$ cat src/rtl/tdm_pkg.sv
// Shared types and constants for the f0/c4 TDM frame master.
package tdm_pkg;

  typedef enum logic [1:0] {
    IDLE = 2'd0,
    SYNC = 2'd1,
    RUN  = 2'd2
  } tdm_state_e;

  localparam int TDM_CLK_DIV    = 2;
  localparam int TDM_FRAME_BITS = 32;
  localparam int TDM_MAX_BITS   = 64;

  // Shifted out when a frame starts with no word loaded.
  localparam logic [TDM_MAX_BITS-1:0] TDM_IDLE_FILL = '1;

endpackage

$ cat src/rtl/tdm_bit_timer.sv
// Per-bit phase counter, frame bit index and registered c4; everything parks at phase 0 while run is low.
// Strobes are one clk wide, asserted in the clk whose closing edge starts a bit / the second half / the sample.
module tdm_bit_timer #(
  parameter int CLK_DIV    = 2,
  parameter int FRAME_BITS = 32
) (
  input  logic clk,
  input  logic reset,
  input  logic run,
  input  logic count_bits,
  output logic c4,
  output logic bit_start,
  output logic half_strobe,
  output logic sample_strobe,
  output logic last_bit
);

  localparam int PH_W = (4 * CLK_DIV > 2) ? $clog2(4 * CLK_DIV) : 1;
  localparam int BI_W = (FRAME_BITS > 2) ? $clog2(FRAME_BITS) : 1;

  localparam logic [PH_W-1:0] PH_LAST   = PH_W'(4 * CLK_DIV - 1);
  localparam logic [PH_W-1:0] PH_HALF   = PH_W'(2 * CLK_DIV - 1);
  localparam logic [PH_W-1:0] PH_SAMPLE = PH_W'(3 * CLK_DIV);
  localparam logic [PH_W-1:0] PH_C4_A   = PH_W'(CLK_DIV);
  localparam logic [PH_W-1:0] PH_C4_B   = PH_W'(2 * CLK_DIV);
  localparam logic [PH_W-1:0] PH_C4_C   = PH_W'(3 * CLK_DIV);
  localparam logic [BI_W-1:0] BIT_LAST  = BI_W'(FRAME_BITS - 1);

  logic [PH_W-1:0] ph_q, ph_d;
  logic [BI_W-1:0] bit_q, bit_d;
  logic            c4_q, c4_d;

  always_comb begin
    ph_d  = '0;
    bit_d = '0;
    if (run) begin
      ph_d  = (ph_q == PH_LAST) ? '0 : ph_q + 1'b1;
      bit_d = bit_q;
      if (ph_q == PH_LAST && count_bits) begin
        bit_d = (bit_q == BIT_LAST) ? '0 : bit_q + 1'b1;
      end
    end
  end

  // c4 is decoded from the next phase so the flop lines up with ph_q.
  always_comb begin
    c4_d = ((ph_d >= PH_C4_A) && (ph_d < PH_C4_B)) || (ph_d >= PH_C4_C);
  end

  always_ff @(posedge clk or posedge reset) begin
    if (reset) begin
      ph_q  <= '0;
      bit_q <= '0;
      c4_q  <= 1'b0;
    end else begin
      ph_q  <= ph_d;
      bit_q <= bit_d;
      c4_q  <= c4_d;
    end
  end

  assign c4            = c4_q;
  assign bit_start     = run && (ph_q == PH_LAST);
  assign half_strobe   = run && (ph_q == PH_HALF);
  assign sample_strobe = run && (ph_q == PH_SAMPLE);
  assign last_bit      = (bit_q == BIT_LAST);

endmodule

$ cat src/rtl/tdm_frame_master.sv
// f0/c4 TDM frame master: SYNC bit then back-to-back frames, MSB-first tx/rx, one-entry tx buffer (tx_ready = empty).
// Define TDM_LOOPBACK_EN to add the loopback input that feeds data_to_dt back into the receive sampler.
module tdm_frame_master
  import tdm_pkg::*;
#(
  parameter int CLK_DIV    = TDM_CLK_DIV,
  parameter int FRAME_BITS = TDM_FRAME_BITS
) (
  input  logic                  clk,
  input  logic                  reset,
  input  logic                  enable,
  input  logic [FRAME_BITS-1:0] tx_word,
  input  logic                  tx_valid,
  output logic                  tx_ready,
  output logic                  f0,
  output logic                  c4,
  output logic                  data_to_dt,
  input  logic                  data_from_dt,
`ifdef TDM_LOOPBACK_EN
  input  logic                  loopback,
`endif
  output logic [FRAME_BITS-1:0] rx_word,
  output logic                  rx_valid,
  output logic                  cpu_int,
  input  logic                  int_ack,
  output logic                  underrun
);

  tdm_state_e            state_q;
  logic [FRAME_BITS-1:0] buf_q, tx_sr_q, rx_sr_q, rx_word_q;
  logic                  buf_vld_q, f0_q, dout_q, cont_q;
  logic                  rx_valid_q, cpu_int_q, underrun_q;

  logic                  bit_start, half_strobe, sample_strobe, last_bit;
  logic                  rx_bit, load_now, load_empty;
  logic [FRAME_BITS-1:0] rx_next, tx_load;

  tdm_bit_timer #(
    .CLK_DIV    (CLK_DIV),
    .FRAME_BITS (FRAME_BITS)
  ) u_timer (
    .clk           (clk),
    .reset         (reset),
    .run           (state_q != IDLE),
    .count_bits    (state_q == RUN),
    .c4            (c4),
    .bit_start     (bit_start),
    .half_strobe   (half_strobe),
    .sample_strobe (sample_strobe),
    .last_bit      (last_bit)
  );

`ifdef TDM_LOOPBACK_EN
  assign rx_bit = loopback ? dout_q : data_from_dt;
`else
  assign rx_bit = data_from_dt;
`endif

  assign rx_next  = {rx_sr_q[FRAME_BITS-2:0], rx_bit};
  assign load_now = bit_start &&
                    ((state_q == SYNC) || (state_q == RUN && last_bit && cont_q));

  // A word offered in the very clk the buffer is drained goes straight to the shifter.
  always_comb begin
    load_empty = 1'b0;
    if (buf_vld_q) begin
      tx_load = buf_q;
    end else if (tx_valid) begin
      tx_load = tx_word;
    end else begin
      tx_load    = FRAME_BITS'(TDM_IDLE_FILL);
      load_empty = 1'b1;
    end
  end

  always_ff @(posedge clk or posedge reset) begin
    if (reset) begin
      state_q    <= IDLE;
      buf_q      <= '0;
      buf_vld_q  <= 1'b0;
      tx_sr_q    <= '0;
      rx_sr_q    <= '0;
      rx_word_q  <= '0;
      f0_q       <= 1'b1;
      dout_q     <= 1'b1;
      cont_q     <= 1'b0;
      rx_valid_q <= 1'b0;
      cpu_int_q  <= 1'b0;
      underrun_q <= 1'b0;
    end else begin
      rx_valid_q <= 1'b0;
      cpu_int_q  <= rx_valid_q | (cpu_int_q & ~int_ack);

      if (load_now) begin
        buf_vld_q <= 1'b0;
        tx_sr_q   <= {tx_load[FRAME_BITS-2:0], 1'b1};
        dout_q    <= tx_load[FRAME_BITS-1];
        if (load_empty) begin
          underrun_q <= 1'b1;
        end
      end else if (tx_valid && !buf_vld_q) begin
        buf_q     <= tx_word;
        buf_vld_q <= 1'b1;
      end

      case (state_q)
        IDLE: begin
          f0_q   <= 1'b1;
          dout_q <= 1'b1;
          cont_q <= 1'b0;
          if (enable) begin
            state_q <= SYNC;
          end
        end
        SYNC: begin
          if (half_strobe) begin
            f0_q <= 1'b0;
          end
          if (bit_start) begin
            f0_q    <= 1'b1;
            state_q <= RUN;
          end
        end
        RUN: begin
          if (sample_strobe) begin
            rx_sr_q <= rx_next;
            if (last_bit) begin
              rx_word_q  <= rx_next;
              rx_valid_q <= 1'b1;
            end
          end
          // enable is judged once, at the half of the last bit, so f0 and the next frame agree.
          if (half_strobe && last_bit) begin
            cont_q <= enable;
            f0_q   <= ~enable;
          end
          if (bit_start) begin
            f0_q   <= 1'b1;
            cont_q <= 1'b0;
            if (!last_bit) begin
              dout_q  <= tx_sr_q[FRAME_BITS-1];
              tx_sr_q <= tx_sr_q << 1;
            end else if (!cont_q) begin
              state_q <= IDLE;
              dout_q  <= 1'b1;
            end
          end
        end
        default: begin
          state_q <= IDLE;
        end
      endcase
    end
  end

  assign tx_ready   = ~buf_vld_q;
  assign f0         = f0_q;
  assign data_to_dt = dout_q;
  assign rx_word    = rx_word_q;
  assign rx_valid   = rx_valid_q;
  assign cpu_int    = cpu_int_q;
  assign underrun   = underrun_q;

endmodule

$ cat config.mk
export PLATFORM = asap7
export DESIGN_NAME = tdm_frame_master
export DESIGN_NICKNAME = d
export VERILOG_FILES = /design/src/rtl/tdm_pkg.sv /design/src/rtl/tdm_bit_timer.sv /design/src/rtl/tdm_frame_master.sv
export SDC_FILE = /design/constraint.sdc
export NUM_CORES = 1
export LEC_CHECK = 0
export BUFFER_PORTS_ARGS = -buffer_cell BUFx3_ASAP7_75t_R
export CAP_MARGIN = 5
export CORE_ASPECT_RATIO = 1.4
export CORE_UTILIZATION = 58
export CORNER = TC
export CTS_BUF_LIST = BUFx16f_ASAP7_75t_R
export CTS_CLUSTER_SIZE = 12
export DETAILED_ROUTE_END_ITERATION = 10
export PLACE_DENSITY = 0.8
export SETUP_SLACK_MARGIN = 2.0
export SKIP_LAST_GASP = 1
export SLEW_MARGIN = 20
export SYNTH_ARGS = -nofsm -noshare
export SYNTH_HDL_FRONTEND = slang
export SYNTH_SLANG_ARGS = --single-unit
export TNS_END_PERCENT = 5
$ cat constraint.sdc
# times in ps, capacitances in fF
create_clock -name clk -period 765 [get_ports clk]
set_input_delay 191.25 -clock clk [delete_from_list [all_inputs] [get_ports clk]]
set_output_delay 191.25 -clock clk [all_outputs]
set_load 2 [all_outputs]
==> results of run 1 <==
==> routing by layer <==
metal	GRT usage [%]	wire (um)	up-vias	part of all wire, %
M1	-	-	2549	-
M2	20.3	615	3899	33
M3	22.0	1040	389	56
M4	2.92	145	50	7.9
M5	2.55	45	2	2.4
M6	0	0	0	0
M7	0	0	-	0
==> state kept, by name, summed over array words and instances (netlist names) <==
signal         flops
rx_word           32
u_timer.bit_q      5
tx_sr_q           32
rx_sr_q           31
underrun           1
buf_q             32
cont_q             1
state_q            2
cpu_int            1
u_timer.ph_q       3
data_to_dt         1
rx_valid           1
f0                 1
buf_vld_q          1
==> final cells by class <==
| type | instances | area, um^2 |
|---|---|---|
| fillers | 847 | 54.2 |
| inverters | 112 | 4.94 |
| multi-input cells | 362 | 40.5 |
| clock buffers | 17 | 5.45 |
| clock inverters | 14 | 0.948 |
| repair buffers | 83 | 7.32 |
| flip-flops and latches | 144 | 54.6 |
| well taps | 116 | 3.38 |
| tie cells | 144 | 6.30 |
==> critical path, stage by stage (launching register included) <==
cell and delay, ps:
DFFASRHQNx1 81, OR5x1 73, OR5x1 54, BUFx3 46, NAND3x2 114, AOI21x1 26
==> power by group through the flow <==
| stage | logic [W] | registers (W) | clock network (W) |
|---|---|---|---|
| 2_1_floorplan | 0.000234 | 0.000335 | 0 |
| 3_3_place_gp | 0.000239 | 0.000346 | 0 |
| 3_5_place_dp | 0.000245 | 0.000348 | 0 |
| 4_1_cts | 0.000246 | 0.000345 | 0.000256 |
| 5_1_grt | 0.000258 | 0.000349 | 0.000264 |
| 6_report | 0.000246 | 0.000345 | 0.000254 |
==> cells by family after synthesis <==
group,count (synthesis)
compound gates,212
buf+inv,168
simple gates,148
flops,144
xor+xnor,2
other cells,1
==> worst min path at each step <==
stage                        start      end  slack, ps  depth (start not counted)
after global placement    rx_valid  cpu_int         54                          1
after floorplan           rx_valid  cpu_int         54                          1
after global routing      rx_valid  cpu_int         57                          1
final                     rx_valid  cpu_int         55                          1
after CTS                 rx_valid  cpu_int         56                          1
after detailed placement  rx_valid  cpu_int         56                          1
==> metrics by stage <==
| step | utilization (%) | worst slack (ps) | total power [W] |
|---|---|---|---|
| global route | 69.5 | 337 | 0.000872 |
| detailed placement | 65.9 | 337 | 0.000593 |
| finish | 69.5 | 333 | 0.000845 |
| global placement | 65.9 | 344 | 0.000585 |
| floorplan | - | 24.3 | 0.000569 |
| CTS | 69.5 | 353 | 0.000847 |
==> cells in the mapped netlist (2+ instances only) <==
| master | number |
|---|---|
| NOR2x1 | 7 |
| BUFx2 | 43 |
| OA21x2 | 6 |
| AND4x1 | 32 |
| OR2x2 | 2 |
| OR5x1 | 5 |
| BUFx3 | 6 |
| OR3x1 | 6 |
| AO222x2 | 28 |
| AND5x1 | 3 |
| DFFASRHQNx1 | 144 |
| AOI21x1 | 95 |
| AOI211x1 | 4 |
| AO211x2 | 2 |
| OA211x2 | 2 |
| XOR2x2 | 2 |
| AO21x1 | 38 |
| AND3x1 | 40 |
| INVx1 | 112 |
| NAND2x1 | 8 |
| AND2x2 | 39 |
| NOR3x1 | 2 |
| BUFx12f | 3 |
| OAI21x1 | 32 |
| OA31x2 | 3 |
| BUFx4f | 3 |
==> key figures, run 1 <==
Placement
  • Placed Cells: 961
  • Post-DP Area: ~120 um^2
  • Number of port buffers: 76
  • HPWL after DPL: ~1.2 mm
  • Placer Congestion: 0.554

Min path
  • Hold Path Class: reg2reg

Floorplan
  • IO Pins: 77
  • # rows: 58
  • Die Y-Extent: 17.9 um
  • Die width: 13.4 um
  • Initial Util: 59.1%
  • DIE AREA: 239 um^2
  • Core Box Area: 178 um^2

Yosys
  • Ranking of synthesized cells by area: DFFASRHQNx1, AOI21x1, AO222x2, INVx1, OAI21x1
  • Mapped Avg Cell Area: 0.155 um^2
  • Mapped Area: 105 um^2
  • Synth Flop Type: DFFASRHQNx1
  • Asr flop ratio synth: 100%
  • Adder-cell share of the synthesized area: 0%
  • Count of state elements after synthesis: between 100 and 150
  • Syn. warnings: 1
  • Post-synthesis cell count: roughly 680
  • Post-synthesis simple-gate area fraction: 13.5%
  • XOR/XNOR Fraction of Synth Area: 0.306%
  • Top cell type's share of synthesized area: 52.0%
  • Unique masters post-synth: 34
  • Post-synthesis sequential area ratio: 52.0%
  • Compound-cell area share of the yosys netlist: around a quarter
  • Largest family of logic cells by synthesized area: compound AO/OA/AOI/OAI gates
  • Yosys top cell by area: DFFASRHQNx1

Clock network
  • Post-CTS sizing: 0
  • Clk slew on worst S/H paths: 11 ps
  • Worst-skew pair later-pin latency: around 60 ps
  • TritonCTS Buffers: 17
  • CTS Hold Buffers Added: 0
  • Root buffer cell: BUFx16f
  • Clock Path Buffers: 2
  • TritonCTS clock tree: done
  • Post-CTS Repair Setup Buffers: 0
  • CTS Sinks: between 100 and 150
  • Number of H-tree levels: 4

Worst setup path
  • Arrival time worst endpoint: 479 ps
  • RR Startpoint: u_timer.bit_q[2]
  • Cells on worst reg2reg path: 5
  • Setup slack, reg-to-reg: ~330 ps
  • Worst-path fanout max: 36
  • Worst EP required: 813 ps
  • Worst reg2reg endpoint: buf_q[0]
  • Worst Setup End Kind: register
  • Critical Path Sink: buf_q[0]
  • Setup CP Type: reg2reg
  • Crit path from: u_timer.bit_q[2]
  • Nature of the critical path startpoint: register

Drt
  • Iteration-0 DRC Markers: 219
  • Antenna Nets Post-Route: 0
  • Routed wire length: 1.85 mm
  • Vias per cell: 6.94
  • Vias: between 6,000 and 7,000
  • Post-route DRC: 0
  • Router iterations before antenna repair: 4
  • WL per Instance: 1.86 um

STA
  • Tcrit/Tclk final: 56.5%
  • Unrepaired setup endpoints after global routing: false
  • Post-route setup TNS: 0 ps
  • Relative slew margins: 25.1%
  • Final-report setup violation count: 0
  • Period minus WS final: 432 ps
  • Max frequency: roughly 2300 MHz
  • Hold_ws: between 50 and 60 ps
  • Slew Viols, Final: 0
  • Layout Skew: 5.94 ps
  • Tightest Pin Transition: 240 ps
  • Final hold violation count: 0

Power and ir drop
  • Max IR drop VDD: 0.00213 V
  • Leak: between 90 and 100 nW
  • Psw: 0.000279 W
  • Pwr Density: 6850 mW/mm^2
  • Switching Fraction: 33.0%
  • Comb pwr share: between 20 and 30%
  • Power share of the sequential group: 40.8%
  • P_int: about 0.00057 W
  • Clock Power Share: between 30% and 40%

Finish
  • Final Cell Area: 123 um^2
  • Fraction of layout cells with a size suffix above 1: 22.9%
  • Final Non-Filler Cells: between 900 and 1,000
  • Layout Nets: 902
  • Commonest cells after routing, fill and taps aside: DFFASRHQNx1, TIEHIx1, INVx1, AOI21x1, BUFx3
  • Area growth syn-to-layout: 17.6%
  • Diode count: 0

Global route
  • Total gr overflow: 0
  • Tot GR Track Use: 9.81%
  • First-pass GRT wire length: between 3 and 4 mm
  • Largest net degree at the start of global routing: between 90 and 100
  • Vias in the first global route: between 6,000 and 7,000

Run status
  • Run status: complete, no violations

Job
  • Max Cap Viol: 0
(Power assumes the default switching activity.)
==> inputs of run 2 (changes only) <==
- ABC_AREA: not set -> 1
- CORE_UTILIZATION: 58 -> 55
- PLACE_DENSITY: 0.8 -> 0.79
- clock period: 765 -> 373 ps (I/O delays scaled with it)
==> run 2 against run 1 <==
Compared with the run above: non-clock buffer count is 12 higher; sequential share of layout area decreased by 5.0 points; maximum frequency up 23%; die area increased by 16%; sequential cell count did not move; combinational power grew 140%.
==> key figures, run 2 <==
Yosys
  • Ranking of synthesized cells by area: DFFASRHQNx1, NAND3x1, NAND2x1, NOR2x1, INVx1
  • Top cells by instance count after synthesis: DFFASRHQNx1, INVx1, NAND2x1
  • Unique masters post-synth: 26
  • Top cell type's share of synthesized area: 46.2%
  • Post-synthesis cell count: 789
  • Mapped Avg Cell Area: roughly 0.15 um^2
  • Mapped Area: between 100 and 150 um^2
  • Yosys top cell by area: DFFASRHQNx1
  • Count of state elements after synthesis: 144
  • Synth Flop Type: DFFASRHQNx1
  • Asr flop ratio synth: 100%
  • Post-synthesis sequential area ratio: 46.2%
  • Top-count cell post-synth: DFFASRHQNx1
  • Syn. warnings: 1

Clock network
  • CTS Sinks: 144
  • Number of H-tree levels: 4
  • CTS Hold Buffers Added: 0
  • Root buffer cell: BUFx16f
  • Post-CTS sizing: 0
  • TritonCTS Buffers: 17
  • Post-CTS Repair Setup Buffers: 0
  • Worst-skew pair later-pin latency: just under 60 ps
  • Clk slew on worst S/H paths: 12 ps
  • TritonCTS clock tree: done
  • Clock Path Buffers: 2

Floorplan
  • DIE AREA: 278 um^2
  • Die Y-Extent: approximately 19 um
  • # rows: 63
  • Initial Util: 56.4%
  • IO Pins: 77
  • Die width: ~14 um
  • Core Box Area: 209 um^2

Finish
  • Fraction of layout cells with a size suffix above 1: approximately a quarter
  • Diode count: 0
  • Area growth syn-to-layout: 17.6%
  • Commonest cells after routing, fill and taps aside: DFFASRHQNx1, TIEHIx1, INVx1, NAND2x1, BUFx3
  • FF+latch area: 54.6 um^2
  • Layout Nets: 1,035
  • FILL cells: approximately 1,100
  • Footprint of the multi-input gates: 51.7 um^2

STA
  • Unrepaired setup endpoints after global routing: false
  • Setup WS post-layout: around 21 ps
  • Layout Skew: 6.06 ps
  • Relative slew margins: 46.6%
  • Max frequency: approximately 2800 MHz
  • Tightest Pin Transition: 171 ps
  • Post-route setup TNS: 0 ps
  • Tcrit/Tclk final: between 90 and 100%
  • Slew Viols, Final: 0
  • Period minus WS final: 352 ps
  • Final hold violation count: 0
  • Final-report setup violation count: 0
  • Hold_ws: 41.7 ps

Worst setup path
  • Worst Setup End Kind: register
  • Nature of the critical path startpoint: register
  • Setup CP Type: reg2reg
  • Worst EP required: 408 ps
  • Arrival time worst endpoint: 387 ps
  • Worst-path fanout max: 41

Drt
  • Routed wire length: between 1.5 and 2 mm
  • Post-route DRC: 0
  • Antenna Nets Post-Route: 0
  • Vias: 7,017
  • Routed M4 length: 131 um
  • Iteration-0 DRC Markers: 152
  • Router iterations before antenna repair: 3
  • DRT M2 WL: 675 um
  • DR WL M3: ~970 um
  • Vias per cell: 6.18
  • WL per Instance: about 1.6 um

Global route
  • Largest net degree at the start of global routing: between 60 and 70
  • Total gr overflow: 0
  • First-pass GRT wire length: 3.12 mm
  • Vias in the first global route: 6,685
  • Tot GR Track Use: 8.53%

Min path
  • Hold Path Class: in2reg

Placement
  • HPWL after DPL: 1.26 mm
  • Number of port buffers: 76
  • Post-Place Worst Slack: approximately 47 ps
  • Placer Congestion: between 0.5 and 0.6

Power and ir drop
  • Pwr Density: 12,300 mW/mm^2
  • Leak: 103 nW
  • Max IR drop VDD: between 0.004 and 0.005 V

Job
  • Max Cap Viol: 0

Run status
  • Run status: complete, no violations
==> run 2: where the power goes <==
part	leakage (nW)	total (W)	switching [W]	internal (W)
Sequential	22.5	0.000592	0.0000706	0.000522
Combinational	71.3	0.000593	0.000338	0.000255
Clock	9.67	0.000524	0.000202	0.000322
==> run 2: routing by layer <==
layer	up-vias	GRT usage, %	share of wire [%]
M7	-	0	0
M6	0	0	0
M5	0	2.57	2.9
M4	54	2.31	7.2
M3	282	18.4	53
M2	3950	18.4	37
M1	2731	-	-
==> run 2: final timing paths <==
path	end	startpoint	cells after the start	slack [ps]
max	buf_q[30]	state_q[0]	7	21
min	cpu_int	int_ack	2	42
max reg2reg	buf_q[30]	state_q[0]	7	21
min reg2reg	cpu_int	rx_valid	1	55
max in group asynchronous	rx_word[8]	reset	3	210
min in group asynchronous	buf_q[21]	reset	2	56
==> run 2: area by class of cell <==
type	count	share of cell area, %
inverter	148	4.75
timing repair buffer	95	7.03
multi-input combinational	447	37.2
clock buffer	17	3.92
tie	144	4.53
sequential	144	39.3
tap	126	2.64
clock inverter	15	0.713
==> run 2: through the flow <==
| stage | total power [W] | std cells | instance area, um^2 | utilization, % |
|---|---|---|---|---|
| 6_report | 0.00171 | 1136 | 139 | 66.4 |
| 3_3_place_gp | 0.00118 | 1104 | 133 | 63.3 |
| 2_1_floorplan | 0.00113 | 932 | 124 | - |
| 4_1_cts | 0.00172 | 1136 | 139 | 66.4 |
| 3_5_place_dp | 0.00119 | 1104 | 133 | 63.3 |
| 5_1_grt | 0.00177 | 1136 | 139 | 66.4 |
==> run 2: logic make-up after synthesis <==
family          Yosys count  synth area share [%]
simple gates            265                  26.3
buf+inv                 197                  10.1
compound gates          182                  17.5
other cells               1                0.0370
flops                   144                  46.2
==> run 2: worst max-delay path, cell delays in order (launching register included) <==
cell,delay (ps)
DFFASRHQNx1,92
NAND2x2,41
NAND3x1,29
NOR2x1,21
AOI21x1,27
BUFx24,38
NAND3x1,20
NAND2x1,20
==> inputs of run 3 (changes only) <==
- CORE_UTILIZATION: 55 -> 37
- PLACE_DENSITY: 0.79 -> 0.58
- clock period: 373 -> 300 ps (I/O delays scaled with it)
==> run 3 against run 2 <==
Compared with the run above: cell count up 4.2%; cell area up 2.0%; routed wire length up 9.0%; sequential cell count unchanged; non-clock buffer count up 19; sequential power up 23%; largest power group unchanged.
==> key figures, run 3 (synthesis results as in run 2) <==
Global route
  • Tot GR Track Use: 6.56%
  • Total gr overflow: 0
  • First-pass GRT wire length: approximately 3.4 mm
  • Vias in the first global route: 6,833
  • Largest net degree at the start of global routing: 63

Worst setup path
  • Worst EP required: 339 ps
  • Nature of the critical path startpoint: register
  • Setup CP Type: reg2reg
  • Arrival time worst endpoint: 331 ps
  • CP Buf/Inv Count: 3
  • Worst-path fanout max: 42
  • Crit-path cells: INVx2 > NAND2x2 > NOR2x1 > INVx1 > OAI21x1 > BUFx24 > AOI21x1 > NAND2x2
  • Worst Setup End Kind: register
  • Crit-path leading delay family: flip-flops
  • CP peak stage delay: 80 ps
  • Worst path slowest cell: DFFASRHQNx1
  • Most frequent CP cell: NAND2x2

Clock network
  • TritonCTS clock tree: done
  • CTS Hold Buffers Added: 0
  • CTS Sinks: 144
  • Worst-skew pair later-pin latency: 61 ps
  • TritonCTS Buffers: 17
  • Clock Path Buffers: 2
  • Root buffer cell: BUFx16f
  • Number of H-tree levels: 4
  • Clk slew on worst S/H paths: 12 ps

Power and ir drop
  • Max IR drop VDD: around 0.0054 V
  • Pwr Density: around 15,000 mW/mm^2
  • Leak: 107 nW

Drt
  • Vias per cell: 5.95
  • Vias: 7,041
  • Antenna Nets Post-Route: 0
  • Post-route DRC: 0
  • Routed M4 length: 106 um
  • Router iterations before antenna repair: 4
  • Routed wire length: about 2 mm
  • Iteration-0 DRC Markers: 144
  • DRT M2 WL: 829 um
  • WL per Instance: about 1.7 um
  • DR WL M3: a little over 1 mm

Finish
  • Diode count: 0
  • FILL cells: 1,616
  • Layout Nets: between 1,000 and 1,500
  • Fraction of layout cells with a size suffix above 1: 25.6%
  • Commonest cells after routing, fill and taps aside: DFFASRHQNx1, TIEHIx1, INVx1, BUFx3, NAND2x1
  • Area growth syn-to-layout: 20.0%
  • Final core utilization: 44.7%

STA
  • Max frequency: between 3000 and 4000 MHz
  • Relative slew margins: 62.7%
  • Slew Viols, Final: 0
  • Tcrit/Tclk final: 97.4%
  • Post-route setup TNS: 0 ps
  • Final-report setup violation count: 0
  • Tightest Pin Transition: about 120 ps
  • Layout Skew: 5.92 ps
  • Final hold violation count: 0
  • Unrepaired setup endpoints after global routing: true
  • Period minus WS final: 292 ps

Floorplan
  • Initial Util: 37.2%
  • Die width: 17.1 um
  • Die Y-Extent: 23.1 um
  • # rows: 78
  • Core Box Area: 317 um^2
  • DIE AREA: 396 um^2
  • IO Pins: 77

Placement
  • Number of port buffers: 76
  • Placer Congestion: roughly 0.54
  • HPWL after DPL: 1.34 mm

Min path
  • Hold Path Class: in2reg

Run status
  • Run status: complete, no violations

Job
  • Max Cap Viol: 0
==> run 3: timing repair <==
item                       CTS  global route
setup buffers                0             4
setup endpoints to repair    2           110
resized for setup            0             5
pin swaps                    0             3
==> run 3: area by class of cell <==
cell class	instances	area (um^2)	share of cell area, %
clock buffer	17	5.45	3.85
clock inverter	14	1.14	0.802
timing repair buffer	114	11.5	8.12
tap	156	4.55	3.21
sequential	144	54.6	38.5
inverter	148	6.60	4.66
tie	144	6.30	4.44
multi-input combinational	447	51.7	36.4
==> run 3: final timing paths <==
check                                 from     endpoint  slack, ps  cells past startpoint
worst max-delay path            state_q[1]  tx_sr_q[24]          8                      8
worst min-delay path               int_ack      cpu_int         23                      2
worst max register to register  state_q[1]  tx_sr_q[24]          8                      8
worst min register to register    rx_valid      cpu_int         55                      1
max in group asynchronous            reset  rx_word[16]        170                      3
min in group asynchronous            reset     buf_q[5]         34                      2
==> run 3: stage by stage <==
step / setup WS [ps] / hold WS, ps / instance area [um^2] / power, W / std cells
4_1_cts: 1.09 / 19.6 / 141 / 0.00218 / 1180
3_3_place_gp: 7.77 / 55.2 / 135 / 0.00150 / 1149
6_report: 7.75 / 23.2 / 142 / 0.00217 / 1184
5_1_grt: -5.44 / 19.6 / 142 / 0.00225 / 1184
3_5_place_dp: 7.75 / 56.3 / 135 / 0.00150 / 1149
2_1_floorplan: 11.2 / 53.5 / 124 / 0.00141 / 932
==> run 3: power by group <==
group / switching [W] / total [W] / leakage, nW / internal [W]
clock network: 0.000270 / 0.000676 / 9.98 / 0.000406
registers: 0.0000786 / 0.000727 / 22.5 / 0.000648
logic: 0.000427 / 0.000763 / 74.5 / 0.000335
==> run 3: metal layers <==
layer  up-vias  share of wire (%)  GRT usage [%]
M7           -                  0              0
M6           0                  0              0
M3         215                 51           13.4
M2        4014                 42           14.6
M5           0                2.6           2.22
M1        2770                  -              -
M4          42                5.3           1.93
